$ cat src/rtl/dac_driver.sv
// LUT-driven DAC pulse generator: GPIO-programmed 16-bit code table, one value in -> pulse_len code words then gap_len zero words.
// First code word is presented two cycles after acceptance; m_axis_tready low freezes tdata and all counters, val_ready only in IDLE.
module dac_driver #(
    parameter int num_bits    = 8,
    parameter int lut_idx_reg = 5,
    parameter int lut_lo_reg  = 6,
    parameter int lut_hi_reg  = 7,
    parameter int pulse_reg   = 8,
    parameter int ctrl_reg    = 9
) (
    input  logic                clk,
    input  logic                rst,
    input  logic [31:0]         gpio_in,
    input  logic [num_bits-1:0] val_in,
    input  logic                val_valid,
    output logic                val_ready,
    output logic [127:0]        m_axis_tdata,
    output logic                m_axis_tvalid,
    input  logic                m_axis_tready,
    output logic                busy
);

    typedef enum logic [1:0] {
        IDLE   = 2'd0,
        LOOKUP = 2'd1,
        PULSE  = 2'd2,
        GAP    = 2'd3
    } state_t;

    localparam logic [num_bits-1:0] LP_IDX_ONE = num_bits'(1);

    state_t              r_state;
    state_t              w_state_nxt;

    logic [31:0]         r_gpio_s1;
    logic [31:0]         r_gpio_s2;
    logic                r_wclk_d;

    logic [num_bits-1:0] r_lut_idx;
    logic [7:0]          r_lo;
    logic                r_enable;
    logic [3:0]          r_pulse_len;
    logic [3:0]          r_gap_len;

    logic [num_bits-1:0] r_val;
    logic [15:0]         r_lut [2**num_bits];
    logic [15:0]         r_code;
    logic [3:0]          r_cnt;
    logic [3:0]          r_gap;
    logic                r_busy;
    logic                r_tvalid;

    logic                w_wr;
    logic [15:0]         w_addr;
    logic [7:0]          w_data;
    logic                w_wr_hi;
    logic                w_accept;
    logic                w_xfer;
    logic                w_unused_bits;

    always_ff @(posedge clk or negedge rst) begin
        if (!rst) begin
            r_gpio_s1 <= '0;
            r_gpio_s2 <= '0;
            r_wclk_d  <= 1'b0;
        end else begin
            r_gpio_s1 <= gpio_in;
            r_gpio_s2 <= r_gpio_s1;
            r_wclk_d  <= r_gpio_s2[24];
        end
    end

    assign w_wr          = r_gpio_s2[24] & ~r_wclk_d;
    assign w_addr        = r_gpio_s2[15:0];
    assign w_data        = r_gpio_s2[23:16];
    assign w_wr_hi       = w_wr && (w_addr == 16'(lut_hi_reg));
    assign w_unused_bits = ^r_gpio_s2[31:25];

    always_ff @(posedge clk or negedge rst) begin
        if (!rst) begin
            r_lut_idx   <= '0;
            r_lo        <= '0;
            r_enable    <= 1'b0;
            r_pulse_len <= 4'd1;
            r_gap_len   <= 4'd0;
        end else if (w_wr) begin
            if (w_addr == 16'(lut_idx_reg)) r_lut_idx <= num_bits'(w_data);
            if (w_addr == 16'(lut_lo_reg))  r_lo      <= w_data;
            if (w_wr_hi)                    r_lut_idx <= r_lut_idx + LP_IDX_ONE;
            if (w_addr == 16'(pulse_reg)) begin
                r_pulse_len <= w_data[3:0];
                r_gap_len   <= w_data[7:4];
            end
            if (w_addr == 16'(ctrl_reg))    r_enable  <= w_data[0];
        end
    end

    // Table RAM: the LOOKUP read sees the pre-write contents on a same-entry collision.
    always_ff @(posedge clk) begin
        if (w_wr_hi) r_lut[r_lut_idx] <= {w_data, r_lo};
        if (r_state == LOOKUP) r_code <= r_lut[r_val];
    end

    assign w_accept = (r_state == IDLE) && r_enable && val_valid;
    assign w_xfer   = r_tvalid && m_axis_tready;

    always_ff @(posedge clk or negedge rst) begin
        if (!rst) r_state <= IDLE;
        else      r_state <= w_state_nxt;
    end

    always_comb begin
        w_state_nxt  = r_state;
        val_ready    = 1'b0;
        m_axis_tdata = '0;
        case (r_state)
            IDLE: begin
                val_ready = r_enable;
                if (w_accept) w_state_nxt = LOOKUP;
            end
            LOOKUP: w_state_nxt = PULSE;
            PULSE: begin
                m_axis_tdata = {8{r_code}};
                if (w_xfer && (r_cnt == 4'd1)) w_state_nxt = (r_gap == 4'd0) ? IDLE : GAP;
            end
            GAP: begin
                if (w_xfer && (r_cnt == 4'd1)) w_state_nxt = IDLE;
            end
            default: w_state_nxt = IDLE;
        endcase
    end

    // Pulse and gap length are frozen at LOOKUP so mid-pulse reprogramming waits for the next value.
    always_ff @(posedge clk or negedge rst) begin
        if (!rst) begin
            r_val    <= '0;
            r_cnt    <= '0;
            r_gap    <= '0;
            r_busy   <= 1'b0;
            r_tvalid <= 1'b0;
        end else begin
            r_tvalid <= 1'b1;
            r_busy   <= (w_state_nxt != IDLE);
            if (w_accept) r_val <= val_in;
            case (r_state)
                LOOKUP: begin
                    r_cnt <= (r_pulse_len == 4'd0) ? 4'd1 : r_pulse_len;
                    r_gap <= r_gap_len;
                end
                PULSE: begin
                    if (w_xfer) r_cnt <= (r_cnt == 4'd1) ? r_gap : r_cnt - 4'd1;
                end
                GAP: begin
                    if (w_xfer) r_cnt <= r_cnt - 4'd1;
                end
                default: ;
            endcase
        end
    end

    assign busy          = r_busy;
    assign m_axis_tvalid = r_tvalid;

endmodule

$ cat config.mk
export PLATFORM = ihp-sg13g2
export DESIGN_NAME = dac_driver
export DESIGN_NICKNAME = d
export VERILOG_FILES = /design/src/rtl/dac_driver.sv
export SDC_FILE = /design/constraint.sdc
export NUM_CORES = 2
export LEC_CHECK = 0
export ABC_CLOCK_PERIOD_IN_PS = 5410
export BUFFER_PORTS_ARGS = -buffer_cell sg13g2_buf_2
export CORE_AREA = 20 20 973 976
export CTS_CLUSTER_SIZE = 8
export DETAILED_ROUTE_END_ITERATION = 12
export DIE_AREA = 0 0 993 996
export SKIP_LAST_GASP = 1
export SYNTH_ARGS = -nofsm -noshare
export SYNTH_HDL_FRONTEND = slang
export SYNTH_SLANG_ARGS = --single-unit
$ cat constraint.sdc
create_clock -name clk -period 5.41 [get_ports clk]
set_clock_uncertainty 0.1 [all_clocks]
set_input_delay 1.623 -clock clk [delete_from_list [all_inputs] [get_ports clk]]
set_output_delay 1.623 -clock clk [all_outputs]
set_load 0.02 [all_outputs]
$ cat ihp-sg13g2_excerpts/config.mk
# Excerpt of ihp-sg13g2/config.mk
# The design's config.mk overrides what is set with ?=.
export DONT_USE_CELLS += \
sg13g2_lgcp_1 \
sg13g2_sighold \
sg13g2_slgcp_1 \
sg13g2_dfrbp_2
export CORE_MARGIN ?= 17.5
export PLACE_DENSITY ?= 0.65
export MIN_ROUTING_LAYER    ?= Metal2
export MAX_ROUTING_LAYER    ?= Metal5
$ cat ihp-sg13g2_excerpts/tech.lef
# Excerpt of ihp-sg13g2/lef/sg13g2_tech.lef
LAYER Metal2
  TYPE ROUTING ;
  DIRECTION VERTICAL ;
  PITCH 0.48 ;
  WIDTH 0.20 ;
END Metal2
LAYER Metal3
  TYPE ROUTING ;
  DIRECTION HORIZONTAL ;
  PITCH 0.42 ;
  WIDTH 0.20 ;
END Metal3
LAYER Metal4
  TYPE ROUTING ;
  DIRECTION VERTICAL ;
  PITCH 0.48 ;
  WIDTH 0.20 ;
END Metal4
LAYER Metal5
  TYPE ROUTING ;
  DIRECTION HORIZONTAL ;
  PITCH 0.42 ;
  WIDTH 0.20 ;
END Metal5
# Excerpt of ihp-sg13g2/lef/sg13g2_stdcell.lef
SITE CoreSite
  CLASS CORE ;
  SIZE 0.48 BY 3.78 ;
END CoreSite
$ cat ihp-sg13g2_excerpts/setRC.tcl
# Excerpt of ihp-sg13g2/setRC.tcl
# kohm/um and pF/um, for estimates until the routed wires are extracted.
set_layer_rc -layer Metal2 -resistance 2.53519E-03 -capacitance 1.69121E-04
set_layer_rc -layer Metal3 -resistance 1.54329E-03 -capacitance 1.82832E-04
set_layer_rc -layer Metal4 -resistance 6.31424E-04 -capacitance 1.66454E-04
set_layer_rc -layer Metal5 -resistance 6.84051E-04 -capacitance 8.57431E-05
set_wire_rc -signal -resistance 2.07259E-03 -capacitance 1.73072E-04
set_wire_rc -clock -resistance 2.48603E-03 -capacitance 1.44812E-04
$ cat ihp-sg13g2_excerpts/cells.lib
/* An excerpt, not the whole library; the values are those that the flow read. It holds, for a
   selection of cell families, the type with the most instances after synthesis. Some cells of the
   worst setup path after synthesis are included. Delay tables are given for some arcs of that path,
   cut to the rows and columns near its slews and loads. Everything else is left out. */
/* ihp-sg13g2/lib/sg13g2_stdcell_typ_1p20V_25C.lib */
library (sg13g2_stdcell_typ_1p20V_25C) {
  delay_model : table_lookup;
  capacitive_load_unit (1,pf);
  leakage_power_unit : "1pW";
  time_unit : "1ns";
  voltage_unit : "1V";
  input_threshold_pct_fall : 50;
  input_threshold_pct_rise : 50;
  nom_temperature : 25;
  nom_voltage : 1.2;
  output_threshold_pct_fall : 50;
  output_threshold_pct_rise : 50;
  slew_lower_threshold_pct_fall : 20;
  slew_lower_threshold_pct_rise : 20;
  slew_upper_threshold_pct_fall : 80;
  slew_upper_threshold_pct_rise : 80;
  operating_conditions (sg13g2_stdcell_typ_1p20V_25C) {
    process : 1;
    temperature : 25;
    voltage : 1.2;
  }
  lu_table_template (TIMING_DELAY_7x7ds1) {
    variable_1 : input_net_transition;
    variable_2 : total_output_net_capacitance;
  }
  cell (sg13g2_and2_1) {
    area : 9.072;
    pin (X) {
      direction : "output";
      function : "(A*B)";
      timing () {
        related_pin : "B";
        timing_sense : positive_unate;
        timing_type : combinational;
        cell_rise (TIMING_DELAY_7x7ds1) {
          index_1 ("0.0966, 0.174");
          index_2 ("0.001, 0.0234, 0.039, 0.0648");
          values ( \
            "0.101782, 0.171414, 0.21506, 0.286705", \
            "0.12286, 0.19369, 0.237393, 0.309169" \
          );
        }
      }
    }
    pin (A) {
      direction : "input";
      capacitance : 0.00254256;
    }
    pin (B) {
      direction : "input";
      capacitance : 0.00253612;
    }
  }
  cell (sg13g2_buf_1) {
    area : 7.2576;
    cell_leakage_power : 110.317;
    pin (X) {
      direction : "output";
      function : "A";
      timing () {
        related_pin : "A";
        timing_sense : positive_unate;
        timing_type : combinational;
        cell_rise (TIMING_DELAY_7x7ds1) {
          index_1 ("0.0186, 0.0966, 0.174, 0.3294");
          index_2 ("0.001, 0.0234, 0.039");
          values ( \
            "0.0497009, 0.115315, 0.158891", \
            "0.0829743, 0.149228, 0.192875", \
            "0.103788, 0.170779, 0.214343", \
            "0.132908, 0.202704, 0.246186" \
          );
        }
      }
    }
    pin (A) {
      direction : "input";
      capacitance : 0.00226339;
    }
  }
  cell (sg13g2_dfrbpq_1) {
    area : 48.9888;
    cell_leakage_power : 510.516;
    pin (Q) {
      direction : "output";
      function : "IQ";
      timing () {
        related_pin : "CLK";
        timing_sense : non_unate;
        timing_type : rising_edge;
        cell_rise (TIMING_DELAY_7x7ds1) {
          index_1 ("0.0186, 0.0966");
          index_2 ("0.001, 0.0234");
          values ( \
            "0.156312, 0.221556", \
            "0.193883, 0.259702" \
          );
        }
      }
    }
    pin (CLK) {
      direction : "input";
      capacitance : 0.00276968;
    }
    pin (D) {
      direction : "input";
      capacitance : 0.00141962;
    }
    pin (RESET_B) {
      direction : "input";
      capacitance : 0.00508666;
    }
    ff (IQ,IQN) {
      clear : "RESET_B'";
      clocked_on : "CLK";
      next_state : "D";
    }
  }
  cell (sg13g2_inv_1) {
    area : 5.4432;
    pin (Y) {
      direction : "output";
      function : "!(A)";
      timing () {
        related_pin : "A";
        timing_sense : negative_unate;
        timing_type : combinational;
        cell_fall (TIMING_DELAY_7x7ds1) {
          index_1 ("0.0186, 0.0966");
          index_2 ("0.001, 0.0234");
          values ( \
            "0.0198838, 0.0721482", \
            "0.0396842, 0.11785" \
          );
        }
      }
    }
    pin (A) {
      direction : "input";
      capacitance : 0.00286745;
    }
  }
  cell (sg13g2_mux2_1) {
    area : 18.144;
    cell_leakage_power : 246.339;
    pin (X) {
      direction : "output";
      function : "(!S*A0)+(S*A1)";
    }
    pin (A0) {
      direction : "input";
      capacitance : 0.00278055;
    }
    pin (A1) {
      direction : "input";
      capacitance : 0.00288461;
    }
    pin (S) {
      direction : "input";
      capacitance : 0.00505031;
    }
  }
  cell (sg13g2_nor2_1) {
    area : 7.2576;
    pin (Y) {
      direction : "output";
      function : "!(A+B)";
      timing () {
        related_pin : "A";
        timing_sense : negative_unate;
        timing_type : combinational;
        cell_rise (TIMING_DELAY_7x7ds1) {
          index_1 ("0.0186, 0.0966, 0.174");
          index_2 ("0.001, 0.0234, 0.039");
          values ( \
            "0.0419479, 0.172917, 0.262696", \
            "0.0656106, 0.20404, 0.294121", \
            "0.078468, 0.231196, 0.322426" \
          );
        }
      }
    }
    pin (A) {
      direction : "input";
      capacitance : 0.00304068;
    }
    pin (B) {
      direction : "input";
      capacitance : 0.00291906;
    }
  }
}
# Cells and area after synthesis, for the excerpt's cell types
[synth_cells_by_type] cell_type="mux2_1" n=4371 area_um2=79307.4
[synth_cells_by_type] cell_type="dfrbpq_1" n=4208 area_um2=206144.9
[synth_cells_by_type] cell_type="buf_1" n=710 area_um2=5152.9
[synth_cells_by_type] cell_type="nor2_1" n=188 area_um2=1364.4
[synth_cells_by_type] cell_type="and2_1" n=52 area_um2=471.7
[synth_cells_by_type] cell_type="inv_1" n=39 area_um2=212.3
[synth_cells_by_type] cell_type="other types (29)" n=3716 area_um2=69253.8
[synth_cells_by_type] cell_type="all cells" n=13284 area_um2=361907.4

# Slew, load and delay along the worst setup path after synthesis
# No wires, ideal clock.
[synth_launch] path_kind="register -> output" launch_clk_at_ns=0.0000
[synth_path_arcs] cell_type="dfrbpq_1" pins="CLK to Q" edge_in_out="rise to rise" in_slew_ns=0.0000 fanout=1 load_cap_pF=0.0023 arc_delay_ns=0.1511 out_arrival_ns=0.1511
[synth_path_arcs] cell_type="buf_1" pins="A to X" edge_in_out="rise to rise" in_slew_ns=0.0221 fanout=7 load_cap_pF=0.0210 arc_delay_ns=0.1098 out_arrival_ns=0.2609
[synth_path_arcs] cell_type="inv_1" pins="A to Y" edge_in_out="rise to fall" in_slew_ns=0.0941 fanout=8 load_cap_pF=0.0232 arc_delay_ns=0.1157 out_arrival_ns=0.3766
[synth_path_arcs] cell_type="nor2_1" pins="A to Y" edge_in_out="fall to rise" in_slew_ns=0.0879 fanout=1 load_cap_pF=0.0023 arc_delay_ns=0.0709 out_arrival_ns=0.4475
[synth_path_arcs] cell_type="buf_1" pins="A to X" edge_in_out="rise to rise" in_slew_ns=0.0514 fanout=6 load_cap_pF=0.0152 arc_delay_ns=0.1056 out_arrival_ns=0.5531
[synth_path_arcs] cell_type="buf_1" pins="A to X" edge_in_out="rise to rise" in_slew_ns=0.0719 fanout=10 load_cap_pF=0.0259 arc_delay_ns=0.1455 out_arrival_ns=0.6986
[synth_path_arcs] cell_type="and2_1" pins="B to X" edge_in_out="rise to rise" in_slew_ns=0.1139 fanout=8 load_cap_pF=0.0360 arc_delay_ns=0.2118 out_arrival_ns=0.9104
[synth_path_arcs] cell_type="buf_1" pins="A to X" edge_in_out="rise to rise" in_slew_ns=0.1560 fanout=1 load_cap_pF=0.0200 arc_delay_ns=0.1556 out_arrival_ns=1.0660
[synth_path_end] arrival_ns=1.0660 required_ns=3.6870 path_slack_ns=2.6210

==> impl_metrics.env <==
export IMPL_drive_gt1_frac=0.06119
export IMPL_grt_antenna_before_repair=31
export IMPL_power_frac_comb=0.010
export IMPL_maxCapViolCount=0
export IMPL_p_int_mw=62.15
export IMPL_setup_tns_ns=0
export IMPL_via_per_inst=6.397
export IMPL_portBuffers=167
export IMPL_hold_buffers=0
export IMPL_final_nets=18630
export IMPL_crit_path_start_kind="flip-flop"
export IMPL_worstPathArrival_ns=2.99
export IMPL_num_rows=252
export IMPL_clk_latency_ns=0.58
export IMPL_wl_per_cell_um=45.92
export IMPL_switching_share=0.1462
export IMPL_cts_resized=0
export IMPL_worst_path_buf_inv=2
export IMPL_cp_startpoint="r_state[1]$_DFF_PN0_"
export IMPL_drv_fanout=10
export IMPL_cts_tree="built"
export IMPL_cts_sinks=4208
export IMPL_hold_start="r_gpio_s1[16]$_DFF_PN0_"
export IMPL_remaining_drc_errors=0
export IMPL_power_leakage_nw=33340
export IMPL_final_max_slew_viol_count=0
export IMPL_die_area_um2=989000
export IMPL_post_route_period_util=0.8720
export IMPL_synth_flop_cell="dfrbpq_1"
export IMPL_grt_pass1_wl_mm=1176
export IMPL_antenna_left=0
export IMPL_grt_max_degree=17
export IMPL_grt_overflow_total=0
export IMPL_netlist_instances=13280
export IMPL_ys_ff_latch=4208
export IMPL_dp_hpwl_mm=649.4
export IMPL_cts_setup_buffers=0
export IMPL_final_cell_mix="mux2_1, dfrbpq_1, tiehi, buf_1, mux4_1"
export IMPL_start_util=0.3988
export IMPL_fin_cells=18630
export IMPL_ys_seq_area_frac=0.5696
export IMPL_htreeDepth=7
export IMPL_grt_setup_unrepaired="no"
export IMPL_slowest_delay_ns=1.20
export IMPL_synth_area_um2=361900
export IMPL_grtUsageTotal=0.1078
export IMPL_ctsLongestPathBuffers=5
export IMPL_seqPwrFrac=0.580
export IMPL_ios=175
export IMPL_grt_pass1_vias=126200
export IMPL_vias=119200
export IMPL_crit_type="reg -> out"
export IMPL_outcome="finished with violations"
export IMPL_fin_util=0.4630
export IMPL_fillCellCount=48940
export IMPL_cp_max_fo=11
export IMPL_cts_buffers=724
export IMPL_setup_violations_final=0
export IMPL_drt_pass1_iterations=5
export IMPL_slew_headroom=0.3567
export IMPL_cts_clk_slew_worst_paths_ns=0.02
export IMPL_syn_avg_cell_area_um2=27.24
export IMPL_period_needed_ns=4.718
export IMPL_fmax_ghz=0.2120
export IMPL_dpl_worst_slack_ns=1.244
export IMPL_drtIter0Drc=7446
export IMPL_cp_end_kind="primary output"
export IMPL_routed_wirelength_mm=855.4
export IMPL_ys_types=35
export IMPL_fp_dieW_um=993
export IMPL_tapCellCount=0
export IMPL_powerDensity_nw_per_um2=173.3
export IMPL_cp_slowest_cell="nor2_1"
export IMPL_ir_drop_v=0.006098
export IMPL_layout_commonest_cell="mux2_1"
export IMPL_gp_congestion=0.5159
export IMPL_yosysWarnings=1
export IMPL_placed_cells=17860
export IMPL_core_area_um2=907600
export IMPL_hold_viol=0
export IMPL_syn2layout_area_growth_pct=16.12
export IMPL_tightest_slew_ns=1.613
export IMPL_die_y_um=996
export IMPL_r2r_start="r_val[0]$_DFFE_PN0P_"
export IMPL_hp_class="reg -> reg"
export IMPL_fin_ws_ns=0.6922
export IMPL_cp_required_ns=3.69
export IMPL_ctsRootBufferMaster="buf_16"
export IMPL_clockPowerShare=0.411
export IMPL_p_sw_mw=10.65
export IMPL_multi_input_area_um2=134100
export IMPL_seqCellArea_um2=206100
export IMPL_crit_chain="inv_1 -> nor2_1 -> and2_1 -> buf_2"
export IMPL_cp_top_family="simple AND/OR/NAND/NOR gates"
export IMPL_violations="max-fanout violations"
## worst reg2reg max path, stage by stage, from the launching register on
cell and delay, ns:
dfrbpq_1 0.48, buf_2 0.28, buf_1 0.28, and2_1 0.51, buf_1 0.44, buf_1 0.35, buf_1 0.29, a22oi_1 0.25
a21o_1 0.17, nand4_1 0.05, nand4_1 0.22, nor4_1 0.47, nand3_1 0.16, nand4_1 0.07
## through the flow
stage               power, mW  instance area (um2)  hold WS [ns]
finish                  72.84               420200       0.08294
detailed placement      43.21               386500       0.08422
global placement        43.21               386500       0.08497
global route            74.07               420100       0.09061
floorplan               42.99               391800       0.08358
CTS                     72.77               420100       0.05757
## synthesized netlist by cell type (all sizes together), types with 5 or more instances
cell type / number / area, um2
a21oi: 109 / 988.8
nand3b: 7 / 88.91
mux2: 4371 / 79310
nor2: 222 / 1735
a21o: 37 / 469.9
nand2: 383 / 2994
a22oi: 146 / 1584
nand3: 85 / 771.1
mux4: 924 / 35210
nor3: 69 / 640.5
or2: 22 / 199.6
nand4: 44 / 479.0
a221oi: 150 / 2177
and3: 5 / 63.50
inv: 39 / 212.3
and2: 52 / 471.7
nor2b: 28 / 257.6
buf: 1665 / 21420
or3: 8 / 101.6
nand2b: 287 / 2604
or4: 7 / 101.6
nor4: 33 / 402.8
o21ai: 380 / 3447
dfrbpq: 4208 / 206100
## layout make-up
cell class | instances | area share
Multi-Input combinational cell | 7371 | 0.3192
Clock buffer | 740 | 0.07982
Clock inverter | 2 | 0.00003886
Antenna cell | 32 | 0.0004145
Sequential cell | 4208 | 0.4905
Tie cell | 4113 | 0.07103
Timing Repair Buffer | 2125 | 0.03848
Inverter | 39 | 0.0005052
## sequential cells by signal, summed over array words and instances (netlist names)
register	cells
r_pulse_len	4
r_state	2
r_lo	8
busy	1
r_cnt	4
r_lut	4096
r_gpio_s2	25
r_code	16
r_gap	4
r_lut_idx	8
r_val	8
r_enable	1
m_axis_tvalid	1
r_wclk_d	1
r_gpio_s1	25
r_gap_len	4
## power groups by stage
stage                     registers, mW  clock network [mW]  logic [mW]
after detailed placement           42.6                   0       0.659
after global routing               42.2                31.1       0.813
after global placement             42.6                   0       0.658
after floorplan                    42.5                   0       0.464
final                              42.2                29.9       0.711
after CTS                          42.2                29.9       0.660
## metal layers
metal   GRT usage  wire length (um)  vias up
Metal3     0.1872            404600     2864
Metal2     0.2415            414200    56920
Metal1          -                 -    59230
Metal5   0.001616              4168        -
Metal4   0.004996             32400      171
## final timing paths
| kind | end | slack, ns | cells after the start |
|---|---|---|---|
| min in group asynchronous | r_val[4]$_DFFE_PN0P_ | 1.61 | 1 |
| max | m_axis_tdata[51] | 0.69 | 4 |
| max reg2reg | r_code[14]$_DFFE_PP_ | 1.17 | 13 |
| max in group asynchronous | r_gpio_s2[14]$_DFF_PN0_ | 2.94 | 4 |
| min reg2reg | r_gpio_s2[16]$_DFF_PN0_ | 0.08 | 0 |
| min | r_gpio_s2[16]$_DFF_PN0_ | 0.08 | 0 |
## cells by family after synthesis
| kind of cell | share of synthesized area |
|---|---|
| mux | 0.3164 |
| flops | 0.5696 |
| buf+inv | 0.05978 |
| simple gates | 0.03023 |
| compound gates | 0.02395 |
| other cells | 0.00002005 |
No activity file was read; power rests on OpenSTA's default activity.
